--- src/rtl/model_layer_node_unit_divider.sv ---
`default_nettype none
// =============================================================================
// Module  : model_layer_node_unit_divider
// Brief   : float32 divider; restoring mantissa division (one quotient bit per
//           cycle, MSB first) followed by guard/sticky rounding, ties not rounded up.
// Revision: 1.0 - initial release
// =============================================================================
module model_layer_node_unit_divider (
    input  logic        clk,
    input  logic        rst,
    input  logic [31:0] a,
    input  logic [31:0] b,
    input  logic        in_valid,
    output logic        in_ready,
    output logic [31:0] c,
    output logic        out_valid,
    input  logic        out_ready,
    output logic        div_by_zero
);

    typedef enum logic [1:0] {
        IDLE  = 2'd0,
        DIV   = 2'd1,
        ROUND = 2'd2,
        DONE  = 2'd3
    } state_t;

    localparam logic [4:0]  C_LAST_ITER = 5'd25;
    localparam logic [31:0] C_INF_MAG   = {1'b0, 8'hFF, 23'd0};

    state_t       state_q, state_d;
    logic [4:0]   cnt_q,   cnt_d;
    logic [25:0]  quo_q,   quo_d;
    logic [24:0]  rem_q,   rem_d;
    logic [23:0]  dvs_q,   dvs_d;
    logic [7:0]   ea_q,    ea_d;
    logic [7:0]   eb_q,    eb_d;
    logic         sign_q,  sign_d;
    logic [31:0]  c_q,     c_d;
    logic         dbz_q,   dbz_d;
    logic         ov_q,    ov_d;

    // Restoring step: the kept remainder is always below the divisor (< 2^24),
    // so shifting it left still fits the 25-bit register.
    logic         w_step_bit;
    logic [24:0]  w_step_diff;
    logic [24:0]  w_step_rem;

    assign w_step_bit  = (rem_q >= {1'b0, dvs_q});
    assign w_step_diff = rem_q - {1'b0, dvs_q};
    assign w_step_rem  = w_step_bit ? w_step_diff : rem_q;

    logic              w_sign_r;
    logic              w_a_zero;
    logic              w_b_zero;
    logic [22:0]       w_mant_base;
    logic              w_guard;
    logic              w_sticky;
    logic signed [9:0] w_exp_base;
    logic [23:0]       w_mant_inc;
    logic [22:0]       w_mant_rnd;
    logic signed [9:0] w_exp_rnd;
    logic [31:0]       w_rnd_c;

    assign w_sign_r = a[31] ^ b[31];
    assign w_a_zero = (a[30:0] == 31'd0);
    assign w_b_zero = (b[30:0] == 31'd0);

    always_comb begin
        w_mant_base = quo_q[25] ? quo_q[24:2] : quo_q[23:1];
        w_guard     = quo_q[25] ? quo_q[1]    : quo_q[0];
        w_sticky    = (quo_q[25] & quo_q[0]) | (rem_q != 25'd0);
        w_exp_base  = $signed({2'b00, ea_q}) - $signed({2'b00, eb_q})
                      + (quo_q[25] ? 10'sd127 : 10'sd126);
        w_mant_inc  = {1'b0, w_mant_base} + 24'd1;
        w_mant_rnd  = w_mant_base;
        w_exp_rnd   = w_exp_base;
        if (w_guard && w_sticky) begin
            // a carry out of the increment wraps the fraction to zero
            w_mant_rnd = w_mant_inc[22:0];
            if (w_mant_inc[23]) begin
                w_exp_rnd = w_exp_base + 10'sd1;
            end
        end
        if (w_exp_rnd >= 10'sd255) begin
            w_rnd_c = {sign_q, C_INF_MAG[30:0]};
        end else if (w_exp_rnd <= 10'sd0) begin
            w_rnd_c = {sign_q, 31'd0};
        end else begin
            w_rnd_c = {sign_q, w_exp_rnd[7:0], w_mant_rnd};
        end
    end

    always_comb begin
        state_d = state_q;
        cnt_d   = cnt_q;
        quo_d   = quo_q;
        rem_d   = rem_q;
        dvs_d   = dvs_q;
        ea_d    = ea_q;
        eb_d    = eb_q;
        sign_d  = sign_q;
        c_d     = c_q;
        dbz_d   = dbz_q;
        ov_d    = ov_q;

        case (state_q)
            IDLE: begin
                if (in_valid) begin
                    sign_d = w_sign_r;
                    if (w_b_zero) begin
                        c_d     = {w_sign_r, C_INF_MAG[30:0]};
                        dbz_d   = 1'b1;
                        state_d = DONE;
                    end else if (w_a_zero) begin
                        c_d     = 32'd0;
                        dbz_d   = 1'b0;
                        state_d = DONE;
                    end else begin
                        rem_d   = {2'b01, a[22:0]};
                        dvs_d   = {1'b1, b[22:0]};
                        ea_d    = a[30:23];
                        eb_d    = b[30:23];
                        quo_d   = 26'd0;
                        cnt_d   = 5'd0;
                        state_d = DIV;
                    end
                end
            end
            DIV: begin
                quo_d = {quo_q[24:0], w_step_bit};
                cnt_d = cnt_q + 5'd1;
                if (cnt_q == C_LAST_ITER) begin
                    rem_d   = w_step_rem;
                    state_d = ROUND;
                end else begin
                    rem_d = {w_step_rem[23:0], 1'b0};
                end
            end
            ROUND: begin
                c_d     = w_rnd_c;
                dbz_d   = 1'b0;
                ov_d    = 1'b1;
                state_d = DONE;
            end
            DONE: begin
                // special results arrive here one cycle before out_valid rises
                ov_d = 1'b1;
                if (ov_q && out_ready) begin
                    ov_d    = 1'b0;
                    state_d = IDLE;
                end
            end
            default: begin
                state_d = IDLE;
                ov_d    = 1'b0;
            end
        endcase
    end

    always_ff @(posedge clk or posedge rst) begin
        if (rst) begin
            state_q <= IDLE;
            cnt_q   <= 5'd0;
            quo_q   <= 26'd0;
            rem_q   <= 25'd0;
            dvs_q   <= 24'd0;
            ea_q    <= 8'd0;
            eb_q    <= 8'd0;
            sign_q  <= 1'b0;
            c_q     <= 32'd0;
            dbz_q   <= 1'b0;
            ov_q    <= 1'b0;
        end else begin
            state_q <= state_d;
            cnt_q   <= cnt_d;
            quo_q   <= quo_d;
            rem_q   <= rem_d;
            dvs_q   <= dvs_d;
            ea_q    <= ea_d;
            eb_q    <= eb_d;
            sign_q  <= sign_d;
            c_q     <= c_d;
            dbz_q   <= dbz_d;
            ov_q    <= ov_d;
        end
    end

    assign in_ready    = (state_q == IDLE);
    assign out_valid   = ov_q;
    assign c           = c_q;
    assign div_by_zero = dbz_q;

endmodule
`default_nettype wire

--- config.mk ---
export PLATFORM = asap7
export DESIGN_NAME = model_layer_node_unit_divider
export DESIGN_NICKNAME = d
export VERILOG_FILES = /design/src/rtl/model_layer_node_unit_divider.sv
export SDC_FILE = /design/constraint.sdc
export NUM_CORES = 1
export LEC_CHECK = 0
export ABC_AREA = 1
export BUFFER_PORTS_ARGS = -buffer_cell BUFx2_ASAP7_75t_R
export CAP_MARGIN = 25
export CORE_AREA = 1.2 1.2 22 22.2
export CORNER = BC
export DETAILED_ROUTE_END_ITERATION = 8
export DIE_AREA = 0 0 23.2 23.4
export PLACE_DENSITY_LB_ADDON = 0.12
export SLEW_MARGIN = 15
export SYNTH_ARGS = -nofsm -noshare
export SYNTH_HDL_FRONTEND = slang
export SYNTH_SLANG_ARGS = --single-unit
--- constraint.sdc ---
# times in ps, capacitances in fF
create_clock -name clk -period 500 [get_ports clk]
set_input_delay 100 -clock clk [delete_from_list [all_inputs] [get_ports clk]]
set_output_delay 100 -clock clk [all_outputs]
set_load 0.5 [all_outputs]
==> flow_summary.toml, run 1 <==
[outcome]
outcome = "finished, final reports clean"

[critical_path]
reg_to_reg_critical_path_startpoint = "ea_q[0]"
cp_slowest_stage_delay_ps = 71
critPathMaxFanout = 23
rrSetupSlack_ps = 67
required_ps = 557
cpLargestDelayFamily = "simple AND/OR/NAND/NOR gates"
timing.critical_path.cells = "NAND2x1 -> FAx1 -> NAND2x2 -> NOR2x1 -> AND2x2 -> NAND2x2 -> NOR2x2 -> NAND2x1 -> NOR2x1 -> OAI21x1 -> NAND2x1 -> NOR2x1 -> AOI21x1 -> NAND2x2 -> OAI22x1"
timing.critical_path.to_type = "register"
worstRegToRegCells = 15
critical_path.n_buffers_inverters = 0
worst_path_arrival_ps = 490
crit_path_launch_type = "register"
crit_path_start = "ea_q[0]"
worst_reg2reg_endpoint = "c[14]"
cpMaxStageDelayCell = "FAx1_ASAP7_75t_R"
criticalPathCategory = "reg2reg"

[logic_synthesis]
synth_cell_types = 44
synthDominantAreaCellType = "DFFASRHQNx1_ASAP7_75t_R"
synthFlopType = "DFFASRHQNx1_ASAP7_75t_R"
synth.top_cells.by_area = "DFFASRHQNx1_ASAP7_75t_R 34%, NOR2x1_ASAP7_75t_R 7.9%, NAND2x1_ASAP7_75t_R 6.8%, AO21x1_ASAP7_75t_R 6.0%, INVx1_ASAP7_75t_R 5.9%"
synth.top_cell.area_share_pct = 33.87
async_set_or_reset_flop_fraction_in_the_synthesized_netlist_pct = 100.0
yosys_register_bits = 133
netlist_area_sq_um = 148.9
syn-instance-count = 1180
synth_sequential_area_ratio_pct = 33.87
syn_avg_cell_area_sq_um = 0.1262
synth_warnings = 1

[floorplanning]
die_w_um = 23.20
core.rowCount = 77
design.portCount = 103
dieArea_sq_um = 542.9
core-area_sq_um = 431.1
chipHeight_um = 23.40
start_util_pct = 34.53

[detailed_routing]
detailedRoute.firstIterationViolations = 271
route.m4.wl_um = 176
wl_um = 3192
drt-vias-per-instance = 6.501
detailroute.via_count = 10181
route.antenna.remaining_nets = 0
wl_m3_um = 1525
drt_first_pass_iters = 4
remaining_drc_errors = 0
post_drt_wl_per_cell_um = 2.038
m2Wirelength_um = 1402

[clock_tree]
post_cts.repair.setup_buffers = 0
tritoncts_sink_count = 133
cts_inserted_buffers = 17
clk-insertion-delay-late_ps = 67
cts_tree = "done"
cts_max_level = 4
clock_tree.buffer_depth = 2
root_buffer = "BUFx4_ASAP7_75t_R"
cts-resized-gates = 0
holdBufCountCts = 0
clock_transition_at_the_register_clock_pins_on_the_worst_setup_and_hold_paths_after_cts_ps = 12

[timing]
final_min_period_over_clock_period_pct = 86.63
timing.final.setup_violations = 0
achievable-frequency_mhz = 2309
worst_rel_slew_slack_pct = 47.12
finalHoldViolCount = 0
finalClockSkew_ps = 5.498
timing_max_transition_violations_final = 0
final_period_minus_worst_setup_slack_ps = 433.1
grt_setup_unrepaired = "false"
hold_ws_ps = 39.35
tightestPinTransition_ps = 169.2
setup_tns_final_ps = 0

[final_layout]
antenna_cells_inserted = 0
layout.nets = 1471
stdcell_count = 1566
synthToLayoutAreaGrowth_pct = 13.81
commonest_non_fill_non_tap_cell_in_the_layout = "INVx1_ASAP7_75t_R"
final_util_pct = 39.30
most-common-layout-cells = "200 x INVx1_ASAP7_75t_R, 134 x NOR2x1_ASAP7_75t_R, 133 x DFFASRHQNx1_ASAP7_75t_R, 133 x TIEHIx1_ASAP7_75t_R, 115 x NAND2x1_ASAP7_75t_R"
layout-drive-gt1-share_pct = 26.20
n_fill_cell = 2332

[min_path]
worstHoldStart = "c[5]"
worst_hold_path.endpoint = "c[5]"
timing.hold.worst.class = "reg2reg"
timing.hold.worst_path_depth = 1

[grt]
gr-total-overflow = 0
grt_util_all_layers_pct = 7.290
wire_length_of_the_first_global_routing_pass_um = 4989
grt_start_max_net_pins = 99
first_global_vias = 9516

[placement]
detailed_placement_hpwl_um = 2464
io_buffers = 102
finalWeightedCongestion = 0.5456
numPlacedInstances = 1534

[power_and_ir_drop]
vdd_drop_max_mv = 10.22
pwr_density_cell_mw_per_mm2 = 22100
leakage_uw = 0.08810

[run]
max_cap_violations = 0
==> area by class of cell <==
type | instances | area, sq um | share of cell area (%)
Inverter | 204 | 9.010 | 5.318
Clock inverter | 11 | 1.487 | 0.8778
Multi-Input combinational cell | 796 | 85.34 | 50.37
Tie cell | 133 | 5.817 | 3.434
Sequential cell | 133 | 50.42 | 29.76
Tap cell | 154 | 4.491 | 2.651
Timing Repair Buffer | 114 | 8.777 | 5.181
Clock buffer | 21 | 4.082 | 2.410
==> worst max-delay path by stage <==
stage,end,slack [ps],depth (start not counted)
floorplan,c[0],111,18
global placement,c[22],77,17
detailed placement,c[14],70,15
CTS,c[14],67,15
global route,c[14],49,16
finish,c[14],67,15
==> state kept, by name (all words and copies together) (netlist names) <==
| name | count |
|---|---|
| eb_q | 8 |
| state_q | 2 |
| sign_q | 1 |
| out_valid | 1 |
| rem_q | 25 |
| dvs_q | 24 |
| quo_q | 26 |
| div_by_zero | 1 |
| ea_q | 8 |
| c | 32 |
| cnt_q | 5 |
==> per-layer routing <==
layer / global-route usage, % / share of wire (%)
M4: 2.326 / 5.5
M6: 0 / 0
M5: 2.258 / 2.8
M2: 17.46 / 44
M3: 13.80 / 48
M7: 0 / 0
==> through the flow <==
step	setup WS [ps]	cell area, sq um	power, uW
floorplan	111.4	154.6	3145
global placement	77.06	163.9	3332
detailed placement	69.97	163.9	3335
CTS	66.63	169.4	3776
global route	48.71	169.4	3917
finish	66.85	169.4	3745
==> power breakdown <==
group	leakage, uW	switching, uW	internal, uW	total (uW)
clock network	0.00469	189	244	433
logic	0.0687	1450	1140	2590
registers	0.0147	168	549	717
==> synthesized netlist by cell type (20+ instances only) <==
cell,count
AND2x2_ASAP7_75t_R,72
AO21x1_ASAP7_75t_R,102
AO22x1_ASAP7_75t_R,29
AOI21x1_ASAP7_75t_R,53
BUFx2_ASAP7_75t_R,38
DFFASRHQNx1_ASAP7_75t_R,133
INVx1_ASAP7_75t_R,201
NAND2x1_ASAP7_75t_R,116
NOR2x1_ASAP7_75t_R,135
OA21x2_ASAP7_75t_R,39
OAI21x1_ASAP7_75t_R,37
OAI22x1_ASAP7_75t_R,20
XOR2x2_ASAP7_75t_R,46
==> logic make-up (layout without fill, tap and decap cells) <==
kind of cell	count (synthesis)	after routing	share of synthesized area, %
AO/OA/AOI/OAI	308	308	22.82
XOR/XNOR	64	64	6.905
adder cells (fa/ha/maj)	12	12	1.254
buffers and inverters	250	350	8.854
flip-flops	133	133	33.87
other	1	133	0.02938
AND/OR/NAND/NOR	412	412	26.27
Power figures use the tool's default switching activity.
==> run 2: changes to the inputs <==
--- a/config.mk
+++ b/config.mk
@@ -5,13 +5,12 @@
 export SDC_FILE = /design/constraint.sdc
 export NUM_CORES = 1
 export LEC_CHECK = 0
-export ABC_AREA = 1
 export BUFFER_PORTS_ARGS = -buffer_cell BUFx2_ASAP7_75t_R
 export CAP_MARGIN = 25
-export CORE_AREA = 1.2 1.2 22 22.2
+export CORE_AREA = 1.2 1.2 21.8 22
 export CORNER = BC
 export DETAILED_ROUTE_END_ITERATION = 8
-export DIE_AREA = 0 0 23.2 23.4
+export DIE_AREA = 0 0 23 23.2
 export PLACE_DENSITY_LB_ADDON = 0.12
 export SLEW_MARGIN = 15
 export SYNTH_ARGS = -nofsm -noshare
==> run 2 against run 1 <==
Net effect:
- sequential power increased by 9.9%
- critical path depth unchanged
- worst setup slack got worse by 15 ps
- wire length increased by 9.0%
- cell count is 6.9% lower
- area after synthesis shrank 1.8%
- register-to-register slack got worse by 15 ps
- highest routed layer unchanged
==> flow_summary.toml, run 2 <==
[logic_synthesis]
post_synth_xor_area_fraction_pct = 9.569
syn_avg_cell_area_sq_um = 0.1338
library_cell_with_the_highest_instance_count_after_synthesis = "DFFASRHQNx1_ASAP7_75t_R"
synth.top_cell.area_share_pct = 34.50
synth_warnings = 1
synth_compound_area_share_pct = 26.79
netlist_area_sq_um = 146.1
simple_gate_share_of_the_synthesized_area_pct = 18.99
async_set_or_reset_flop_fraction_in_the_synthesized_netlist_pct = 100.0
synth_sequential_area_ratio_pct = 34.50
syn-instance-count = 1092
synth_adder_area_share_pct = 2.894
synth_cell_types = 42
synth_comb_area_leader = "compound AO/OA/AOI/OAI gates"
yosys_register_bits = 133
synthDominantAreaCellType = "DFFASRHQNx1_ASAP7_75t_R"
synth_common_cells = "133 x DFFASRHQNx1_ASAP7_75t_R, 131 x INVx1_ASAP7_75t_R, 102 x AO21x1_ASAP7_75t_R"
synth.top_cells.by_area = "DFFASRHQNx1_ASAP7_75t_R 35%, XNOR2x2_ASAP7_75t_R 7.6%, AO21x1_ASAP7_75t_R 6.1%, OA21x2_ASAP7_75t_R 5.7%, INVx1_ASAP7_75t_R 3.9%"
synthFlopType = "DFFASRHQNx1_ASAP7_75t_R"

[detailed_routing]
detailroute.via_count = 10706
remaining_drc_errors = 0
wl_um = 3480
drt_first_pass_iters = 4
route.antenna.remaining_nets = 0
drt-vias-per-instance = 7.343
detailedRoute.firstIterationViolations = 292
post_drt_wl_per_cell_um = 2.387

[timing]
final_min_period_over_clock_period_pct = 89.62
setup_tns_final_ps = 0
timing_max_transition_violations_final = 0
grt_setup_unrepaired = "false"
final_period_minus_worst_setup_slack_ps = 448.1
tightestPinTransition_ps = 174.1
finalClockSkew_ps = 4.772
finalHoldViolCount = 0
achievable-frequency_mhz = 2232
worst_rel_slew_slack_pct = 45.61
timing.final.setup_violations = 0

[floorplanning]
chipHeight_um = 23.20
die_w_um = 23
dieArea_sq_um = 533.6
start_util_pct = 34.70
design.portCount = 103
core.rowCount = 76
core-area_sq_um = 421.1

[clock_tree]
clock_transition_at_the_register_clock_pins_on_the_worst_setup_and_hold_paths_after_cts_ps = 12
cts-resized-gates = 0
tritoncts_sink_count = 133
clock_tree.buffer_depth = 2
clk-insertion-delay-late_ps = 65
cts_max_level = 4
cts_tree = "done"
post_cts.repair.setup_buffers = 0
holdBufCountCts = 0
root_buffer = "BUFx4_ASAP7_75t_R"
cts_inserted_buffers = 17

[grt]
grt_util_all_layers_pct = 7.899
grt_start_max_net_pins = 82
first_global_vias = 9787
gr-total-overflow = 0
wire_length_of_the_first_global_routing_pass_um = 5360

[power_and_ir_drop]
total_power_uw = 3820
pwr_density_cell_mw_per_mm2 = 23080
vdd_drop_max_mv = 5.830
leakage_uw = 0.08983

[critical_path]
timing.critical_path.mode_cell = "MAJx2_ASAP7_75t_R"
criticalPathCategory = "reg2reg"
cpLargestDelayFamily = "adder cells"
timing.critical_path.to_type = "register"
rrSetupSlack_ps = 52
cpMaxStageDelayCell = "FAx1_ASAP7_75t_R"
required_ps = 548
timing.critical_path.cells = "INVx1 -> NAND2x1 -> FAx1 -> FAx1 -> MAJx2 -> MAJx2 -> INVx1 -> MAJx2 -> MAJx2 -> FAx1 -> OA211x2 -> OAI21x1 -> NAND3x1 -> BUFx6f -> OAI22x1"
cp_slowest_stage_delay_ps = 82
worst_path_arrival_ps = 496
critical_path.n_buffers_inverters = 3
crit_path_launch_type = "register"
critPathMaxFanout = 13

[placement]
io_buffers = 102
detailed_placement_hpwl_um = 2597
numPlacedInstances = 1429
finalWeightedCongestion = 0.5614

[final_layout]
synthToLayoutAreaGrowth_pct = 13.29
layout-drive-gt1-share_pct = 34.84
flip_flop_count_of_the_largest_register_all_copies_and_words_added = 32
antenna_cells_inserted = 0
layout.nets = 1368
stdcell_count = 1458
most-common-layout-cells = "133 x DFFASRHQNx1_ASAP7_75t_R, 133 x TIEHIx1_ASAP7_75t_R, 130 x INVx1_ASAP7_75t_R"

[min_path]
timing.hold.worst.class = "in2async"

[outcome]
outcome = "finished, final reports clean"

[run]
max_cap_violations = 0
run 2: per-stage QoR:
step                      hold slack, ps  cell area, sq um  utilization, %  worst slack, ps
after CTS                          33.50             165.5           39.31            53.72
after global placement             38.43             160.5           38.13            65.50
final                              37.19             165.5           39.31            51.91
after detailed placement           38.82             160.5           38.13            58.84
after floorplan                    37.25             151.9               -            106.0
after global routing               34.36             165.5           39.31            37.25
run 2: final timing paths:
| path | start | end | cells past startpoint |
|---|---|---|---|
| min in group clk | c[13] | c[13] | 1 |
| worst max-delay path | eb_q[0] | c[17] | 15 |
| worst min register to register | c[13] | c[13] | 1 |
| worst max register to register | eb_q[0] | c[17] | 15 |
| worst min-delay path | rst | c[28] | 2 |
| max in group asynchronous | rst | dvs_q[18] | 3 |
run 2: layout make-up:
class                           instances  area, sq um
Clock inverter                          6       0.5103
Inverter                              131        5.759
Fill cell                            2216        255.5
Tie cell                              133        5.817
Timing Repair Buffer                  118        9.010
Sequential cell                       133        50.42
Multi-Input combinational cell        762        85.10
Tap cell                              152        4.432
Clock buffer                           23        4.491
run 2: kinds of logic (layout without fill, tap and decap cells):
group | Yosys count | in the layout
AOI/OAI and AO/OA | 346 | 346
xor gates and xnor gates | 87 | 87
adders and majority gates | 30 | 30
buffers and inverters | 196 | 278
DFF | 133 | 133
other | 1 | 133
and+or+nand+nor | 299 | 299
run 2: where the power goes:
part / switching [uW] / internal, uW / leakage, uW
logic: 1200 / 1410 / 0.0702
registers: 204 / 584 / 0.0150
clock network: 169 / 257 / 0.00462
run 2: per-layer routing:
metal | share of wire, % | up-vias | wire, um | track usage (%)
M7 | 0 | - | 0 | 0
M6 | 0 | 0 | 0 | 0
M5 | 2.2 | 0 | 77 | 1.947
M4 | 6.4 | 69 | 224 | 2.043
M3 | 49 | 417 | 1703 | 15.68
M2 | 42 | 6144 | 1476 | 18.89
M1 | - | 4076 | - | -
==> run 3: changes to the inputs <==
==> constraint.sdc (replaced) <==
# times in ps, capacitances in fF
create_clock -name clk -period 440 [get_ports clk]
set_input_delay 88 -clock clk [delete_from_list [all_inputs] [get_ports clk]]
set_output_delay 88 -clock clk [all_outputs]
set_load 0.5 [all_outputs]
==> run 3 against run 2 <==
Net effect:
- sequential share of layout area decreased by 0.083 points
- maximum frequency is 8.2% higher
- core utilization is 0.11 points higher
- clock skew is 0.41 ps lower
- design area increased by 0.27%
- non-clock buffer count grew 3
- register-to-register slack got worse by 26 ps
- critical path depth increased by 1
- total power increased by 14%
- critical endpoint unchanged
- largest power group unchanged
==> flow_summary.toml, run 3 (same netlist as run 2, synthesis figures left out) <==
[placement]
detailedPlace.worstSlack_ps = 21.26
detailed_placement_hpwl_um = 2624
finalWeightedCongestion = 0.5641
io_buffers = 102

[detailed_routing]
remaining_drc_errors = 0
route.m4.wl_um = 203
detailroute.via_count = 10748
wl_m3_um = 1709
post_drt_wl_per_cell_um = 2.385
drt_first_pass_iters = 4
route.antenna.remaining_nets = 0
m2Wirelength_um = 1501
detailedRoute.firstIterationViolations = 316
drt-vias-per-instance = 7.342
wl_um = 3492

[timing]
timing.final.setup_violations = 0
setup_tns_final_ps = 0
final_period_minus_worst_setup_slack_ps = 414.0
grt_setup_unrepaired = "false"
worst_slack_ps = 25.99
finalHoldViolCount = 0
tightestPinTransition_ps = 174.8
finalClockSkew_ps = 4.365
worst_rel_slew_slack_pct = 45.38
achievable-frequency_mhz = 2415
timing_max_transition_violations_final = 0
final_min_period_over_clock_period_pct = 94.09

[grt]
gr-total-overflow = 0
first_global_vias = 9920
grt_util_all_layers_pct = 7.957
grt_start_max_net_pins = 54
wire_length_of_the_first_global_routing_pass_um = 5397

[min_path]
worstHoldStart = "b[11]"
timing.hold.worst_path_depth = 2
worst_hold_path.endpoint = "dvs_q[11]"
timing.hold.worst.class = "in2reg"

[critical_path]
rrSetupSlack_ps = 26
required_ps = 489
critPathMaxFanout = 20
worst_reg2reg_endpoint = "c[17]"
timing.critical_path.to_type = "register"
worstRegToRegCells = 16
crit_path_launch_type = "register"
criticalPathCategory = "reg2reg"
reg_to_reg_critical_path_startpoint = "eb_q[0]"
worst_path_arrival_ps = 463

[clock_tree]
clock_transition_at_the_register_clock_pins_on_the_worst_setup_and_hold_paths_after_cts_ps = 12
cts_tree = "done"
cts_inserted_buffers = 17
tritoncts_sink_count = 133
root_buffer = "BUFx4_ASAP7_75t_R"
clk-insertion-delay-late_ps = 65
clock_tree.buffer_depth = 2
holdBufCountCts = 0
cts-resized-gates = 0
cts_max_level = 4

[final_layout]
final_util_pct = 39.42
flip_flop_count_of_the_largest_register_all_copies_and_words_added = 32
layout.nets = 1371
most-common-layout-cells = "133 x DFFASRHQNx1_ASAP7_75t_R, 133 x TIEHIx1_ASAP7_75t_R, 130 x INVx1_ASAP7_75t_R"
synthToLayoutAreaGrowth_pct = 13.60
n_fill_cell = 2227
antenna_cells_inserted = 0
layout-drive-gt1-share_pct = 35.14

[floorplanning]
core.rowCount = 76
dieArea_sq_um = 533.6
die_w_um = 23
core-area_sq_um = 421.1
chipHeight_um = 23.20
design.portCount = 103
start_util_pct = 34.70

[power_and_ir_drop]
power_report.internal_total_uw = 2554
sw_frac_of_total_pct = 41.41
pwr_density_cell_mw_per_mm2 = 26260
total_power_uw = 4359
pwr-share-clk_pct = 11.1
power.share.combinational_pct = 68.5
seq_power_share_pct = 20.4
switchingPower_uw = 1805
vdd_drop_max_mv = 6.361
leakage_uw = 0.09031

[outcome]
outcome = "finished, final reports clean"

[run]
max_cap_violations = 0
run 3: cell types whose count changed in the layout (fill, tap and decap cells not counted):
cell	change
BUFx12_ASAP7_75t_R	-1
INVx5_ASAP7_75t_R	+1
BUFx8_ASAP7_75t_R	-1
BUFx2_ASAP7_75t_R	+1
BUFx6f_ASAP7_75t_R	+3
INVx4_ASAP7_75t_R	+2
INVx3_ASAP7_75t_R	+1
run 3: power by group through the flow:
stage	clock network, uW	registers, uW	logic [uW]
after global placement	0	900	2980
after CTS	491	892	2990
after floorplan	0	844	2730
after detailed placement	0	901	2980
after global routing	508	907	3120
final	482	889	2990
run 3: how the worst max path moves through the flow:
| stage | from | end | slack (ps) |
|---|---|---|---|
| global placement | eb_q[0] | c[17] | 28 |
| CTS | eb_q[0] | c[17] | 18 |
| floorplan | eb_q[0] | c[10] | 46 |
| global route | eb_q[0] | c[15] | 13 |
| finish | eb_q[0] | c[17] | 26 |
| detailed placement | eb_q[0] | c[17] | 21 |
run 3: area by class of cell:
class | count | area [sq um] | share of cell area (%)
inverters | 131 | 5.759 | 3.469
flip-flops and latches | 133 | 50.42 | 30.37
repair buffers | 121 | 9.448 | 5.692
clock inverters | 10 | 0.8602 | 0.5182
multi-input cells | 762 | 85.10 | 51.27
well taps | 152 | 4.432 | 2.670
clock buffers | 22 | 4.155 | 2.503
tie cells | 133 | 5.817 | 3.505
run 3: metal layers:
| layer | up-vias | GRT usage (%) | part of all wire (%) |
|---|---|---|---|
| M1 | 4084 | - | - |
| M2 | 6188 | 18.99 | 43 |
| M3 | 405 | 15.91 | 49 |
| M4 | 71 | 1.957 | 5.8 |
| M5 | 0 | 1.954 | 2.2 |
| M6 | 0 | 0 | 0 |
| M7 | - | 0 | 0 |
run 3: through the flow:
step	hold slack, ps	area, sq um	instances
final	38.18	166.0	1464
after global routing	33.42	166.0	1464
after CTS	34.27	165.9	1463
after detailed placement	38.75	160.9	1431
after global placement	38.42	160.9	1431
after floorplan	37.25	151.9	1224
run 3: timing repair:
item,in CTS,in global routing
setup endpoints to repair,0,18
endpoints found under the hold margin,0,0
setup buffers,0,1
run 3: worst max-delay path, stage by stage, from the launching register on:
cell	delay, ps
DFFASRHQNx1_ASAP7_75t_R	45
INVx1_ASAP7_75t_R	11
NAND2x1_ASAP7_75t_R	14
FAx1_ASAP7_75t_R	25
FAx1_ASAP7_75t_R	33
MAJx2_ASAP7_75t_R	23
MAJx2_ASAP7_75t_R	19
INVx1_ASAP7_75t_R	7
MAJx2_ASAP7_75t_R	20
MAJx2_ASAP7_75t_R	21
FAx1_ASAP7_75t_R	59
BUFx3_ASAP7_75t_R	21
OA211x2_ASAP7_75t_R	24
OAI21x1_ASAP7_75t_R	16
NAND3x1_ASAP7_75t_R	11
BUFx6f_ASAP7_75t_R	20
OAI22x1_ASAP7_75t_R	16
